==> src/rtl/spike_aer_pkg.sv <==
// rtl/spike_aer_pkg.sv - shared constants and AER event type for the spike encoder
package spike_aer_pkg;

  localparam int N_NEURONS = 8;
  localparam int ADDR_W    = $clog2(N_NEURONS);
  localparam int TS_WIDTH  = 8;

  typedef struct packed {
    logic [TS_WIDTH-1:0] ts;
    logic [ADDR_W-1:0]   addr;
  } aer_event_t;

endpackage

==> src/rtl/spike_aer_encoder_fifo.sv <==
// rtl/spike_aer_encoder_fifo.sv - first-word-fall-through FIFO for AER events
module aer_fifo #(
  parameter int  DEPTH = 16,
  parameter type T     = logic [7:0]
) (
  input  logic                   clk,
  input  logic                   rst_n,
  input  logic                   push,
  input  T                       din,
  input  logic                   pop,
  output T                       dout,
  output logic                   full,
  output logic                   empty,
  output logic [$clog2(DEPTH):0] count
);

  localparam int PTR_W = $clog2(DEPTH);

  T                 mem_q [DEPTH];
  logic [PTR_W-1:0] wr_ptr_q, wr_ptr_d, rd_ptr_q, rd_ptr_d;
  logic [PTR_W:0]   count_q, count_d;
  logic             do_push, do_pop;

  assign full  = (count_q == (PTR_W+1)'(DEPTH));
  assign empty = (count_q == '0);
  assign count = count_q;
  // Masking the head while empty keeps the outputs at zero after reset.
  assign dout  = empty ? T'('0) : mem_q[rd_ptr_q];

  assign do_pop  = pop && !empty;
  assign do_push = push && (!full || do_pop);

  always_comb begin
    wr_ptr_d = wr_ptr_q;
    rd_ptr_d = rd_ptr_q;
    count_d  = count_q;
    if (do_push) wr_ptr_d = wr_ptr_q + 1'b1;
    if (do_pop)  rd_ptr_d = rd_ptr_q + 1'b1;
    case ({do_push, do_pop})
      2'b10:   count_d = count_q + 1'b1;
      2'b01:   count_d = count_q - 1'b1;
      default: count_d = count_q;
    endcase
  end

  always_ff @(posedge clk or negedge rst_n) begin
    if (!rst_n) begin
      wr_ptr_q <= '0;
      rd_ptr_q <= '0;
      count_q  <= '0;
    end else begin
      wr_ptr_q <= wr_ptr_d;
      rd_ptr_q <= rd_ptr_d;
      count_q  <= count_d;
    end
  end

  always_ff @(posedge clk) begin
    if (do_push) mem_q[wr_ptr_q] <= din;
  end

endmodule

==> src/rtl/spike_aer_encoder.sv <==
// rtl/spike_aer_encoder.sv - serialises per-tick spike vectors into timestamped AER events
module spike_aer_encoder
  import spike_aer_pkg::aer_event_t;
#(
  parameter  int N_NEURONS  = spike_aer_pkg::N_NEURONS,
  parameter  int FIFO_DEPTH = 16,
  parameter  int TS_WIDTH   = spike_aer_pkg::TS_WIDTH,
  localparam int ADDR_W     = $clog2(N_NEURONS)
) (
  input  logic                 clk,
  input  logic                 rst_n,
  input  logic [N_NEURONS-1:0] spike_in,
  input  logic                 spike_valid,
  output logic                 ev_valid,
  input  logic                 ev_ready,
  output logic [ADDR_W-1:0]    ev_addr,
  output logic [TS_WIDTH-1:0]  ev_ts,
  output logic                 busy,
  output logic                 overflow,
  output logic [7:0]           drop_count
);

  logic [N_NEURONS-1:0]       pend_q, pend_d, pend_after;
  logic [TS_WIDTH-1:0]        pend_ts_q, pend_ts_d, ts_cnt_q, ts_cnt_d;
  logic                       overflow_q, overflow_d, busy_q, busy_d;
  logic [7:0]                 drop_cnt_q, drop_cnt_d;
  logic [ADDR_W-1:0]          low_idx;
  logic                       fifo_full, fifo_empty, fifo_pop, scan_push, accept, drop;
  logic [$clog2(FIFO_DEPTH):0] fifo_count;
  aer_event_t                 push_ev, head_ev;

  assign fifo_pop  = !fifo_empty && ev_ready;
  assign scan_push = (pend_q != '0) && (!fifo_full || fifo_pop);
  assign push_ev   = '{ts: pend_ts_q, addr: low_idx};

  always_comb begin
    low_idx = '0;
    for (int i = N_NEURONS - 1; i >= 0; i--) begin
      if (pend_q[i]) low_idx = ADDR_W'(i);
    end
  end

  // A vector is taken whenever the mask is empty once this cycle's push is applied,
  // which covers both the idle case and the last-bit-leaving case.
  always_comb begin
    pend_after = scan_push ? (pend_q & ~(N_NEURONS'(1) << low_idx)) : pend_q;
    accept     = spike_valid && (pend_after == '0);
    drop       = spike_valid && (spike_in != '0) && !accept;
    pend_d     = accept ? spike_in : pend_after;
    pend_ts_d  = accept ? ts_cnt_q : pend_ts_q;
    ts_cnt_d   = spike_valid ? ts_cnt_q + 1'b1 : ts_cnt_q;
    overflow_d = overflow_q || drop;
    drop_cnt_d = (drop && drop_cnt_q != 8'hFF) ? drop_cnt_q + 1'b1 : drop_cnt_q;
    busy_d     = (pend_d != '0);
  end

  always_ff @(posedge clk or negedge rst_n) begin
    if (!rst_n) begin
      pend_q     <= '0;
      pend_ts_q  <= '0;
      ts_cnt_q   <= '0;
      overflow_q <= 1'b0;
      drop_cnt_q <= '0;
      busy_q     <= 1'b0;
    end else begin
      pend_q     <= pend_d;
      pend_ts_q  <= pend_ts_d;
      ts_cnt_q   <= ts_cnt_d;
      overflow_q <= overflow_d;
      drop_cnt_q <= drop_cnt_d;
      busy_q     <= busy_d;
    end
  end

  aer_fifo #(
    .DEPTH (FIFO_DEPTH),
    .T     (aer_event_t)
  ) u_fifo (
    .clk   (clk),
    .rst_n (rst_n),
    .push  (scan_push),
    .din   (push_ev),
    .pop   (fifo_pop),
    .dout  (head_ev),
    .full  (fifo_full),
    .empty (fifo_empty),
    .count (fifo_count)
  );

  assign ev_valid   = (fifo_count != '0);
  assign ev_addr    = head_ev.addr;
  assign ev_ts      = head_ev.ts;
  assign busy       = busy_q;
  assign overflow   = overflow_q;
  assign drop_count = drop_cnt_q;

endmodule

==> config.mk <==
export PLATFORM = asap7
export DESIGN_NAME = spike_aer_encoder
export DESIGN_NICKNAME = d
export VERILOG_FILES = /design/src/rtl/spike_aer_pkg.sv /design/src/rtl/spike_aer_encoder_fifo.sv /design/src/rtl/spike_aer_encoder.sv
export SDC_FILE = /design/constraint.sdc
export NUM_CORES = 1
export LEC_CHECK = 0
export BUFFER_PORTS_ARGS = -buffer_cell BUFx3_ASAP7_75t_R
export CORE_MARGIN = 1
export CORE_UTILIZATION = 60
export CORNER = BC
export CTS_CLUSTER_DIAMETER = 50
export DETAILED_ROUTE_END_ITERATION = 12
export GPL_TIMING_DRIVEN = 0
export PLACE_DENSITY = 0.85
export SYNTH_ARGS = -nofsm -noshare
export SYNTH_HDL_FRONTEND = slang
export SYNTH_SLANG_ARGS = --single-unit
==> constraint.sdc <==
# times in ps, capacitances in fF
create_clock -name clk -period 350 [get_ports clk]
set_input_delay 70 -clock clk [delete_from_list [all_inputs] [get_ports clk]]
set_output_delay 70 -clock clk [all_outputs]
set_load 2 [all_outputs]
==> results.sh, run 1 <==
export IMPL_power_density_mw_per_mm2=35200
export IMPL_viasPerCell=7.87
export IMPL_wirelength_m2_um=1290
export IMPL_power_frac_seq_pct=33.3
export IMPL_path_cells="BUFx6f > INVx3 > BUFx6f > BUFx4f > AO21x1 > OA211x2 > OR3x1 > INVx1 > OA21x2 > BUFx3"
export IMPL_critPathTopFamily="buffers and inverters"
export IMPL_clk_path_buf_depth=3
export IMPL_firstDrtPassIters=4
export IMPL_cp_depth=10
export IMPL_critPathArrivalTime_ps=290
export IMPL_intPower_mw=3.88
export IMPL_worstReg2RegStart="u_fifo.count[2]"
export IMPL_yosysSeqAreaShare_pct=42.7
export IMPL_reg2reg_setup_slack_ps=47
export IMPL_wl_m3_um=1800
export IMPL_cp_required_ps=280
export IMPL_portBuffers=33
export IMPL_synth_top_area_share_pct=31.7
export IMPL_slowest_stage="DFFASRHQNx1"
export IMPL_crit_type="register to primary output"
export IMPL_synth_area_leader_cell="DFFHQNx1"
export IMPL_ys_ff_latch=223
export IMPL_rr_worst_depth=9
export IMPL_synth_avg_cell_area_um2=0.131
export IMPL_via_count=11700
export IMPL_overflow=0
export IMPL_finalCritPeriodShare_pct=103
export IMPL_clk_pin_slew_ps=12
export IMPL_routed_wl_um=3720
export IMPL_combPwrFrac_pct=53.5
export IMPL_setup_viol=11
export IMPL_min_to="pend_q[4]"
export IMPL_tightest_slew_ps=115
export IMPL_wl_per_cell_um=2.49
export IMPL_p_leak_nw=111
export IMPL_skew_ps=5.52
export IMPL_die_w_um=18.4
export IMPL_syn2layout_area_growth_pct=11.3
export IMPL_async_flop_share_pct=21.1
export IMPL_p_switching_mw=2.46
export IMPL_period_needed_ps=360
export IMPL_yosysUniqueCellTypes=38
export IMPL_cts_sinks=223
export IMPL_yosysMostFrequentCell="DFFHQNx1"
export IMPL_die_area_um2=340
export IMPL_core_area_um2=265
export IMPL_maxSlewViolCount=0
export IMPL_ys_flop_type="DFFHQNx1"
export IMPL_pre_cts_slack_ps=23.5
export IMPL_p_sw_share_pct=38.8
export IMPL_clkLatencyLatePin_ps=74
export IMPL_cts_tree="done"
export IMPL_grt_pass1_wl_um=5620
export IMPL_power_frac_clock_pct=13.2
export IMPL_holdBufCountCts=0
export IMPL_route_m4_wl_um=567
export IMPL_cp_buffers_inverters=6
export IMPL_yosysWarnings=1
export IMPL_slew_limit_headroom_pct=63.9
export IMPL_grt_max_degree=48
export IMPL_r2r_end="u_fifo.mem_q[7][10]"
export IMPL_synth_area_um2=162
export IMPL_grt_pass1_vias=10300
export IMPL_final_util_pct=68.0
export IMPL_hold_violations=0
export IMPL_worstSetupStartpointType="register"
export IMPL_clock_fmax_mhz=2780
export IMPL_gr_usage_all_layers_pct=12.9
export IMPL_worst_path_largest_cell_delay_ps=42
export IMPL_synthCells=1235
export IMPL_dpl_hpwl_um=2620
export IMPL_cpMostUsedCell="BUFx6f"
export IMPL_place_congestion=0.608
export IMPL_outcome="complete, but fails checks"
export IMPL_maxCapViolCount=0
export IMPL_grt_setup_unrepaired="true"
export IMPL_hp_class="input pin to register"
export IMPL_initial_core_util_pct=61.1
export IMPL_num_rows=60
export IMPL_irDropWorstVdd_v=0.0214
export IMPL_nNetsFinal=1366
export IMPL_yosys_top_cells_count="DFFHQNx1, AOI21x1, AND2x2"
export IMPL_cts_buffers=26
export IMPL_layout_setup_ws_ps=-9.86
export IMPL_diodes=0
export IMPL_end_kind="primary output"
export IMPL_root_buffer="BUFx4"
export IMPL_h_tree_depth=1
export IMPL_violations="negative setup slack"
export IMPL_cp_max_fo=10
export IMPL_layout_drive_gt1_share_pct=34.4
export IMPL_hp_start="spike_in[4]"
export IMPL_ios=34
export IMPL_hold_depth=3
export IMPL_ys_top_cells_by_area="DFFHQNx1, DFFASRHQNx1, AOI21x1, AND2x2, OA211x2"
export IMPL_drc=0
export IMPL_drtIter0Drc=291
export IMPL_final_antenna_net_count=0
export IMPL_fp_dieH_um=18.4
## worst register-to-register path: cells and delay by family (launching register included)
family / cells / stage delay (ps)
simple gates: 4 / 123
buf+inv: 3 / 79
flops: 1 / 56
compound gates: 2 / 38
## layout make-up
class	instances	area, um2
fillers	1316	84.8
clock buffers	45	6.78
flip-flops and latches	223	69.1
inverters	110	4.86
clock inverters	3	0.190
tie cells	47	2.06
repair buffers	44	4.11
multi-input cells	799	80.4
plain buffers	102	9.26
well taps	120	3.50
## worst max-delay path by stage
stage / startpoint / slack [ps] / to
floorplan: u_fifo.rd_ptr_q[0] / 73 / ev_ts[1]
detailed placement: u_fifo.rd_ptr_q[0] / 24 / ev_ts[1]
global placement: u_fifo.rd_ptr_q[0] / 25 / ev_ts[1]
CTS: u_fifo.rd_ptr_q[0] / -6 / ev_addr[1]
finish: u_fifo.rd_ptr_q[0] / -10 / ev_ts[4]
global route: u_fifo.rd_ptr_q[0] / -19 / ev_addr[2]
## cell families (layout without fill, tap and decap cells)
kind of cell | after synthesis | after routing | share of synthesized area, %
AND/OR/NAND/NOR | 423 | 423 | 23.4
other | 1 | 47 | 0.0270
buffers and inverters | 212 | 304 | 7.64
XOR/XNOR | 22 | 22 | 2.19
AO/OA/AOI/OAI | 351 | 351 | 23.8
adder cells (fa/ha/maj) | 3 | 3 | 0.288
flip-flops | 223 | 223 | 42.7
## state kept, by name, summed over array words and instances (netlist names)
register and flops:
busy 1, drop_count 8, overflow 1, pend_q 8, pend_ts_q 8, ts_cnt_q 8, u_fifo.count 5, u_fifo.mem_q 176
u_fifo.rd_ptr_q 4, u_fifo.wr_ptr_q 4
## metrics by stage
step	cells	power (mW)	hold WS, ps	setup TNS [ps]	area (um2)
4_1_cts	1489	6.27	7.46	-58.8	180
2_1_floorplan	1281	4.78	34.0	0	164
3_3_place_gp	1434	5.31	35.0	0	170
6_report	1493	6.35	8.79	-90.2	180
5_1_grt	1493	6.51	4.35	-193	180
3_5_place_dp	1434	5.34	35.2	0	170
## metal layers
metal | vias up | global-route usage (%) | part of all wire (%)
M7 | - | 0 | 0
M6 | 0 | 0 | 0.11
M5 | 2 | 1.58 | 1.5
M4 | 61 | 2.85 | 15
M3 | 936 | 26.1 | 48
M2 | 6412 | 32.3 | 35
M1 | 4332 | - | -
## cell usage in the layout (no fill, tap or decap), types with 10 or more instances in the layout
cell type,n
AND2x2,112
BUFx8,24
NOR2x1,42
OR4x1,10
OA211x2,77
DFFASRHQNx1,47
INVx1,109
NAND2x1,98
BUFx3,46
BUFx6f,11
OR2x2,16
AOI21x1,119
OA21x2,42
OR3x1,40
AND3x1,85
TIEHIx1,47
BUFx4f,17
XNOR2x2,16
BUFx2,81
AO21x1,90
DFFHQNx1,176
## power by group through the flow
stage	Sequential [mW]	Combinational [mW]	Clock, mW
6_report	2.11	3.40	0.839
5_1_grt	2.13	3.51	0.865
4_1_cts	2.11	3.33	0.836
3_5_place_dp	2.14	3.20	0
3_3_place_gp	2.13	3.17	0
2_1_floorplan	2.10	2.67	0
## repair_timing
action | 4_1_cts | 5_1_grt
pin swaps | 2 | 3
setup endpoints to repair | 11 | 11
gates resized for setup | 59 | 6
setup buffers | 6 | 1
gates cloned | 1 | 3
Power figures use the tool's default switching activity.
==> run 2, diff against run 1 <==
--- a/config.mk
+++ b/config.mk
@@ -6,7 +6,7 @@
 export NUM_CORES = 1
 export LEC_CHECK = 0
 export BUFFER_PORTS_ARGS = -buffer_cell BUFx3_ASAP7_75t_R
-export CORE_MARGIN = 1
+export CORE_MARGIN = 1.2
 export CORE_UTILIZATION = 60
 export CORNER = BC
 export CTS_CLUSTER_DIAMETER = 50
==> run 2 against run 1 <==
  * The flow still finishes with violations (negative setup slack)
  * Hold slack worse by 1.1 ps
  * Total power down 0.68%
  * Register-to-register slack better by 3 ps
  * Critical path type unchanged
  * Largest cell class unchanged
  * Highest routed layer is now M5
==> results.sh, run 2 (synthesis results as in run 1) <==
export IMPL_hp_class="input pin to register"
export IMPL_slowest_stage="DFFASRHQNx1"
export IMPL_cts_tree="done"
export IMPL_crit_type="register to primary output"
export IMPL_firstDrtPassIters=4
export IMPL_drtIter0Drc=321
export IMPL_worst_path_largest_cell_delay_ps=42
export IMPL_setup_viol=11
export IMPL_place_congestion=0.593
export IMPL_irDropWorstVdd_v=0.0167
export IMPL_initial_core_util_pct=61.1
export IMPL_die_w_um=18.8
export IMPL_clk_path_buf_depth=3
export IMPL_violations="negative setup slack"
export IMPL_syn2layout_area_growth_pct=11.0
export IMPL_reg2reg_setup_slack_ps=50
export IMPL_hp_start="spike_in[4]"
export IMPL_fp_dieH_um=18.8
export IMPL_min_to="pend_q[4]"
export IMPL_overflow=0
export IMPL_grt_pass1_vias=10100
export IMPL_portBuffers=33
export IMPL_viasPerCell=7.76
export IMPL_fin_hold_ws_ps=7.69
export IMPL_hold_depth=3
export IMPL_layout_commonest_cell="DFFHQNx1"
export IMPL_grt_setup_unrepaired="true"
export IMPL_die_area_um2=354
export IMPL_clock_fmax_mhz=2790
export IMPL_placed_cell_area_um2=170
export IMPL_largest_register_ffs=176
export IMPL_skew_ps=4.72
export IMPL_grt_pass1_wl_um=5530
export IMPL_regMostFlops="u_fifo.mem_q"
export IMPL_r2r_end="u_fifo.mem_q[7][6]"
export IMPL_cp_buffers_inverters=4
export IMPL_critPathTopFamily="buffers and inverters"
export IMPL_grt_max_degree=48
export IMPL_drc=0
export IMPL_period_needed_ps=358
export IMPL_cp_startpoint="u_fifo.rd_ptr_q[0]"
export IMPL_tightest_slew_ps=116
export IMPL_layout_drive_gt1_share_pct=34.4
export IMPL_routed_wl_um=3670
export IMPL_rr_worst_depth=9
export IMPL_wl_per_cell_um=2.46
export IMPL_core_area_um2=265
export IMPL_gr_usage_all_layers_pct=12.0
export IMPL_h_tree_depth=1
export IMPL_worstSetupStartpointType="register"
export IMPL_cpMostUsedCell="BUFx6f"
export IMPL_num_rows=60
export IMPL_clkLatencyLatePin_ps=74
export IMPL_maxSlewViolCount=0
export IMPL_critPathArrivalTime_ps=288
export IMPL_power_density_mw_per_mm2=35100
export IMPL_diodes=0
export IMPL_cp_required_ps=280
export IMPL_nNetsFinal=1365
export IMPL_cts_buffers=26
export IMPL_dpl_hpwl_um=2640
export IMPL_end_kind="primary output"
export IMPL_final_cell_area_um2=180
export IMPL_cts_sinks=223
export IMPL_ios=34
export IMPL_finalCritPeriodShare_pct=102
export IMPL_slew_limit_headroom_pct=63.9
export IMPL_final_antenna_net_count=0
export IMPL_root_buffer="BUFx4"
export IMPL_finalSetupTns_ps=-63.9
export IMPL_maxCapViolCount=0
export IMPL_cp_max_fo=10
export IMPL_outcome="complete, but fails checks"
export IMPL_hold_violations=0
export IMPL_via_count=11600
export IMPL_clk_pin_slew_ps=12
export IMPL_layout_setup_ws_ps=-8.41
export IMPL_p_leak_nw=110
export IMPL_path_cells="BUFx6f > BUFx6f > BUFx6f > OA211x2 > OR3x1 > OA211x2 > OA21x2 > BUFx3"
export IMPL_layout_common_cells="DFFHQNx1, AOI21x1, AND2x2"
export IMPL_worstReg2RegStart="u_fifo.count[2]"
[run 2: timing repair]
item | CTS | global route
endpoints found under the hold margin | 0 | 0
endpoints found under the setup margin | 11 | 11
cloned | 2 | 0
hold buffers | 0 | 0
resized for setup | 66 | 0
pin swaps | 0 | 1
setup buffers | 7 | 1
[run 2: final cells by class]
cell class | count | area, um2
Tie cell | 47 | 2.06
Sequential cell | 223 | 69.1
Clock buffer | 46 | 6.56
Clock inverter | 1 | 0.0729
Fill cell | 1294 | 85.4
Tap cell | 120 | 3.50
Timing Repair Buffer | 43 | 3.88
Multi-Input combinational cell | 799 | 80.4
Buffer | 102 | 9.17
Inverter | 110 | 4.87
[run 2: layer usage]
metal | routed length [um] | track usage [%] | vias up
M7 | 0 | 0 | -
M6 | 0 | 0 | 0
M5 | 68 | 1.56 | 0
M4 | 597 | 3.25 | 81
M3 | 1740 | 23.9 | 895
M2 | 1260 | 30.0 | 6264
M1 | - | - | 4329
[run 2: report_power, final]
group / total, mW / switching, mW / internal (mW)
clock network: 0.803 / 0.345 / 0.458
registers: 2.11 / 0.338 / 1.77
logic: 3.39 / 1.77 / 1.62
[run 2: worst reg2reg max path, delay by kind of cell, from the launching register on]
| kind | cells | stage delay [ps] |
|---|---|---|
| compound gates | 2 | 37 |
| flops | 1 | 55 |
| simple gates | 4 | 121 |
| buf+inv | 3 | 78 |
[run 2: per-stage QoR]
step                worst slack, ps  utilization, %  total power [mW]  cells
floorplan                      72.8               -              4.78   1281
CTS                           -4.30            67.8              6.26   1490
finish                        -8.41            67.8              6.30   1491
global placement               33.4            64.3              5.31   1434
detailed placement             32.3            64.3              5.35   1434
global route                  -12.3            67.8              6.46   1491
[run 2: worst max path at each step]
stage,endpoint,cells after the start
floorplan,ev_ts[1],9
global placement,ev_ts[2],10
detailed placement,ev_ts[2],10
CTS,ev_ts[4],8
global route,ev_ts[2],10
finish,ev_ts[4],8
==> run 3, diff against run 2 <==
--- a/config.mk
+++ b/config.mk
@@ -6,13 +6,15 @@
 export NUM_CORES = 1
 export LEC_CHECK = 0
 export BUFFER_PORTS_ARGS = -buffer_cell BUFx3_ASAP7_75t_R
+export CELL_PAD_IN_SITES_DETAIL_PLACEMENT = 1
+export CELL_PAD_IN_SITES_GLOBAL_PLACEMENT = 1
 export CORE_MARGIN = 1.2
-export CORE_UTILIZATION = 60
+export CORE_UTILIZATION = 50
 export CORNER = BC
 export CTS_CLUSTER_DIAMETER = 50
 export DETAILED_ROUTE_END_ITERATION = 12
 export GPL_TIMING_DRIVEN = 0
-export PLACE_DENSITY = 0.85
+export PLACE_DENSITY = 0.87
 export SYNTH_ARGS = -nofsm -noshare
 export SYNTH_HDL_FRONTEND = slang
 export SYNTH_SLANG_ARGS = --single-unit
==> run 3 against run 2 <==
  * The flow still finishes with violations (negative setup slack)
  * Cell count increased by 0.54%
  * Flip-flop and latch count unchanged
  * Design area up 0.20%
  * Register-to-register slack is essentially flat
  * Clock skew is 2.5 ps higher
  * Total power is 0.93% higher
  * Non-clock buffer count down 3
  * Clock power grew 2%
  * Via count is 1.0% higher
  * Global-route usage is 0.30 points lower
  * Sequential power barely moved
  * Critical path type unchanged
  * Largest cell class unchanged
  * Largest power group unchanged
==> results.sh, run 3 (synthesis results as in run 1) <==
export IMPL_layout_commonest_cell="DFFHQNx1"
export IMPL_grt_setup_unrepaired="true"
export IMPL_drtIter0Drc=289
export IMPL_initial_core_util_pct=50.7
export IMPL_end_kind="primary output"
export IMPL_layout_common_cells="DFFHQNx1, AOI21x1, AND2x2"
export IMPL_clock_fmax_mhz=2780
export IMPL_outcome="complete, but fails checks"
export IMPL_clkLatencyLatePin_ps=76
export IMPL_maxCapViolCount=0
export IMPL_portBuffers=33
export IMPL_ios=34
export IMPL_slowest_stage="DFFASRHQNx1"
export IMPL_cp_max_fo=10
export IMPL_regMostFlops="u_fifo.mem_q"
export IMPL_hp_class="input pin to register"
export IMPL_critPathArrivalTime_ps=290
export IMPL_wl_per_cell_um=2.72
export IMPL_cp_required_ps=280
export IMPL_p_leak_nw=110
export IMPL_hold_violations=0
export IMPL_cts_sinks=223
export IMPL_via_count=11700
export IMPL_pre_cts_slack_ps=25.7
export IMPL_finalSetupTns_ps=-97.7
export IMPL_die_w_um=20.4
export IMPL_period_needed_ps=360
export IMPL_grt_pass1_vias=10700
export IMPL_fin_hold_ws_ps=5.69
export IMPL_clk_path_buf_depth=3
export IMPL_fp_dieH_um=20.4
export IMPL_core_area_um2=319
export IMPL_syn2layout_area_growth_pct=11.2
export IMPL_finalPower_mw=6.36
export IMPL_final_util_pct=56.4
export IMPL_viasPerCell=7.80
export IMPL_routed_wl_um=4080
export IMPL_final_antenna_net_count=0
export IMPL_place_congestion=0.585
export IMPL_diodes=0
export IMPL_maxSlewViolCount=0
export IMPL_tightest_slew_ps=120
export IMPL_critPathTopFamily="buffers and inverters"
export IMPL_final_cell_area_um2=180
export IMPL_cts_tree="done"
export IMPL_cpMostUsedCell="BUFx6f"
export IMPL_gr_usage_all_layers_pct=11.7
export IMPL_slew_limit_headroom_pct=62.6
export IMPL_layout_drive_gt1_share_pct=34.2
export IMPL_worstSetupStartpointType="register"
export IMPL_power_density_mw_per_mm2=35300
export IMPL_worst_path_largest_cell_delay_ps=42
export IMPL_num_rows=66
export IMPL_cts_buffers=27
export IMPL_dpl_hpwl_um=2950
export IMPL_crit_type="register to primary output"
export IMPL_irDropWorstVdd_v=0.00764
export IMPL_dp_cells=1446
export IMPL_setup_viol=11
export IMPL_clk_pin_slew_ps=12
export IMPL_placed_cell_area_um2=171
export IMPL_h_tree_depth=1
export IMPL_overflow=0
export IMPL_grt_pass1_wl_um=6070
export IMPL_violations="negative setup slack"
export IMPL_layout_setup_ws_ps=-10.3
export IMPL_path_cells="BUFx6f > BUFx6f > BUFx6f > OA211x2 > OR3x1 > OA211x2 > OA21x2 > BUFx3"
export IMPL_grt_max_degree=48
export IMPL_cp_buffers_inverters=4
export IMPL_die_area_um2=416
export IMPL_nNetsFinal=1363
export IMPL_fin_cells=1499
export IMPL_drc=0
export IMPL_largest_register_ffs=176
export IMPL_root_buffer="BUFx4"
export IMPL_finalCritPeriodShare_pct=103
export IMPL_skew_ps=7.26
export IMPL_firstDrtPassIters=4
run 3: area by class of cell:
cell class | instances | area, um2
Tap cell | 132 | 3.85
Tie cell | 47 | 2.06
Fill cell | 2210 | 139
Clock buffer | 44 | 6.55
Timing Repair Buffer | 40 | 3.56
Buffer | 102 | 9.46
Clock inverter | 2 | 0.131
Multi-Input combinational cell | 799 | 80.4
Sequential cell | 223 | 69.1
Inverter | 110 | 4.87
run 3: timing repair:
item / in CTS / in global routing
hold buffers: 0 / 0
pin swaps: 0 / 1
setup endpoints to repair: 11 / 11
gates resized for setup: 70 / 0
setup buffers: 6 / 0
gates cloned: 1 / 0
run 3: worst paths after layout:
path                            slack (ps)           startpoint                   to  cells after the start
worst max-delay path                   -10   u_fifo.rd_ptr_q[0]             ev_ts[4]                      8
max in group asynchronous              309                rst_n   u_fifo.wr_ptr_q[2]                      1
min in group asynchronous                6                rst_n        drop_count[1]                      1
worst max register to register          51      u_fifo.count[2]   u_fifo.mem_q[7][6]                      9
worst min-delay path                     6          spike_in[4]            pend_q[4]                      3
worst min register to register          35  u_fifo.mem_q[14][7]  u_fifo.mem_q[14][7]                      1
run 3: worst min-delay path: stages:
cell and delay [ps]:
BUFx3 11, INVx1 6, OAI21x1 6
run 3: routing by layer:
metal	global-route usage, %	up-vias	wire [um]
M7	0	-	3
M6	0	2	0
M5	1.93	2	80
M2	28.5	6548	1500
M1	-	4322	-
M3	23.8	740	1960
M4	2.87	71	538
run 3: report_power, final:
part           switching (mW)  internal, mW  total, mW
Combinational            1.80          1.62       3.43
Clock                   0.356         0.464      0.820
Sequential              0.342          1.77       2.11
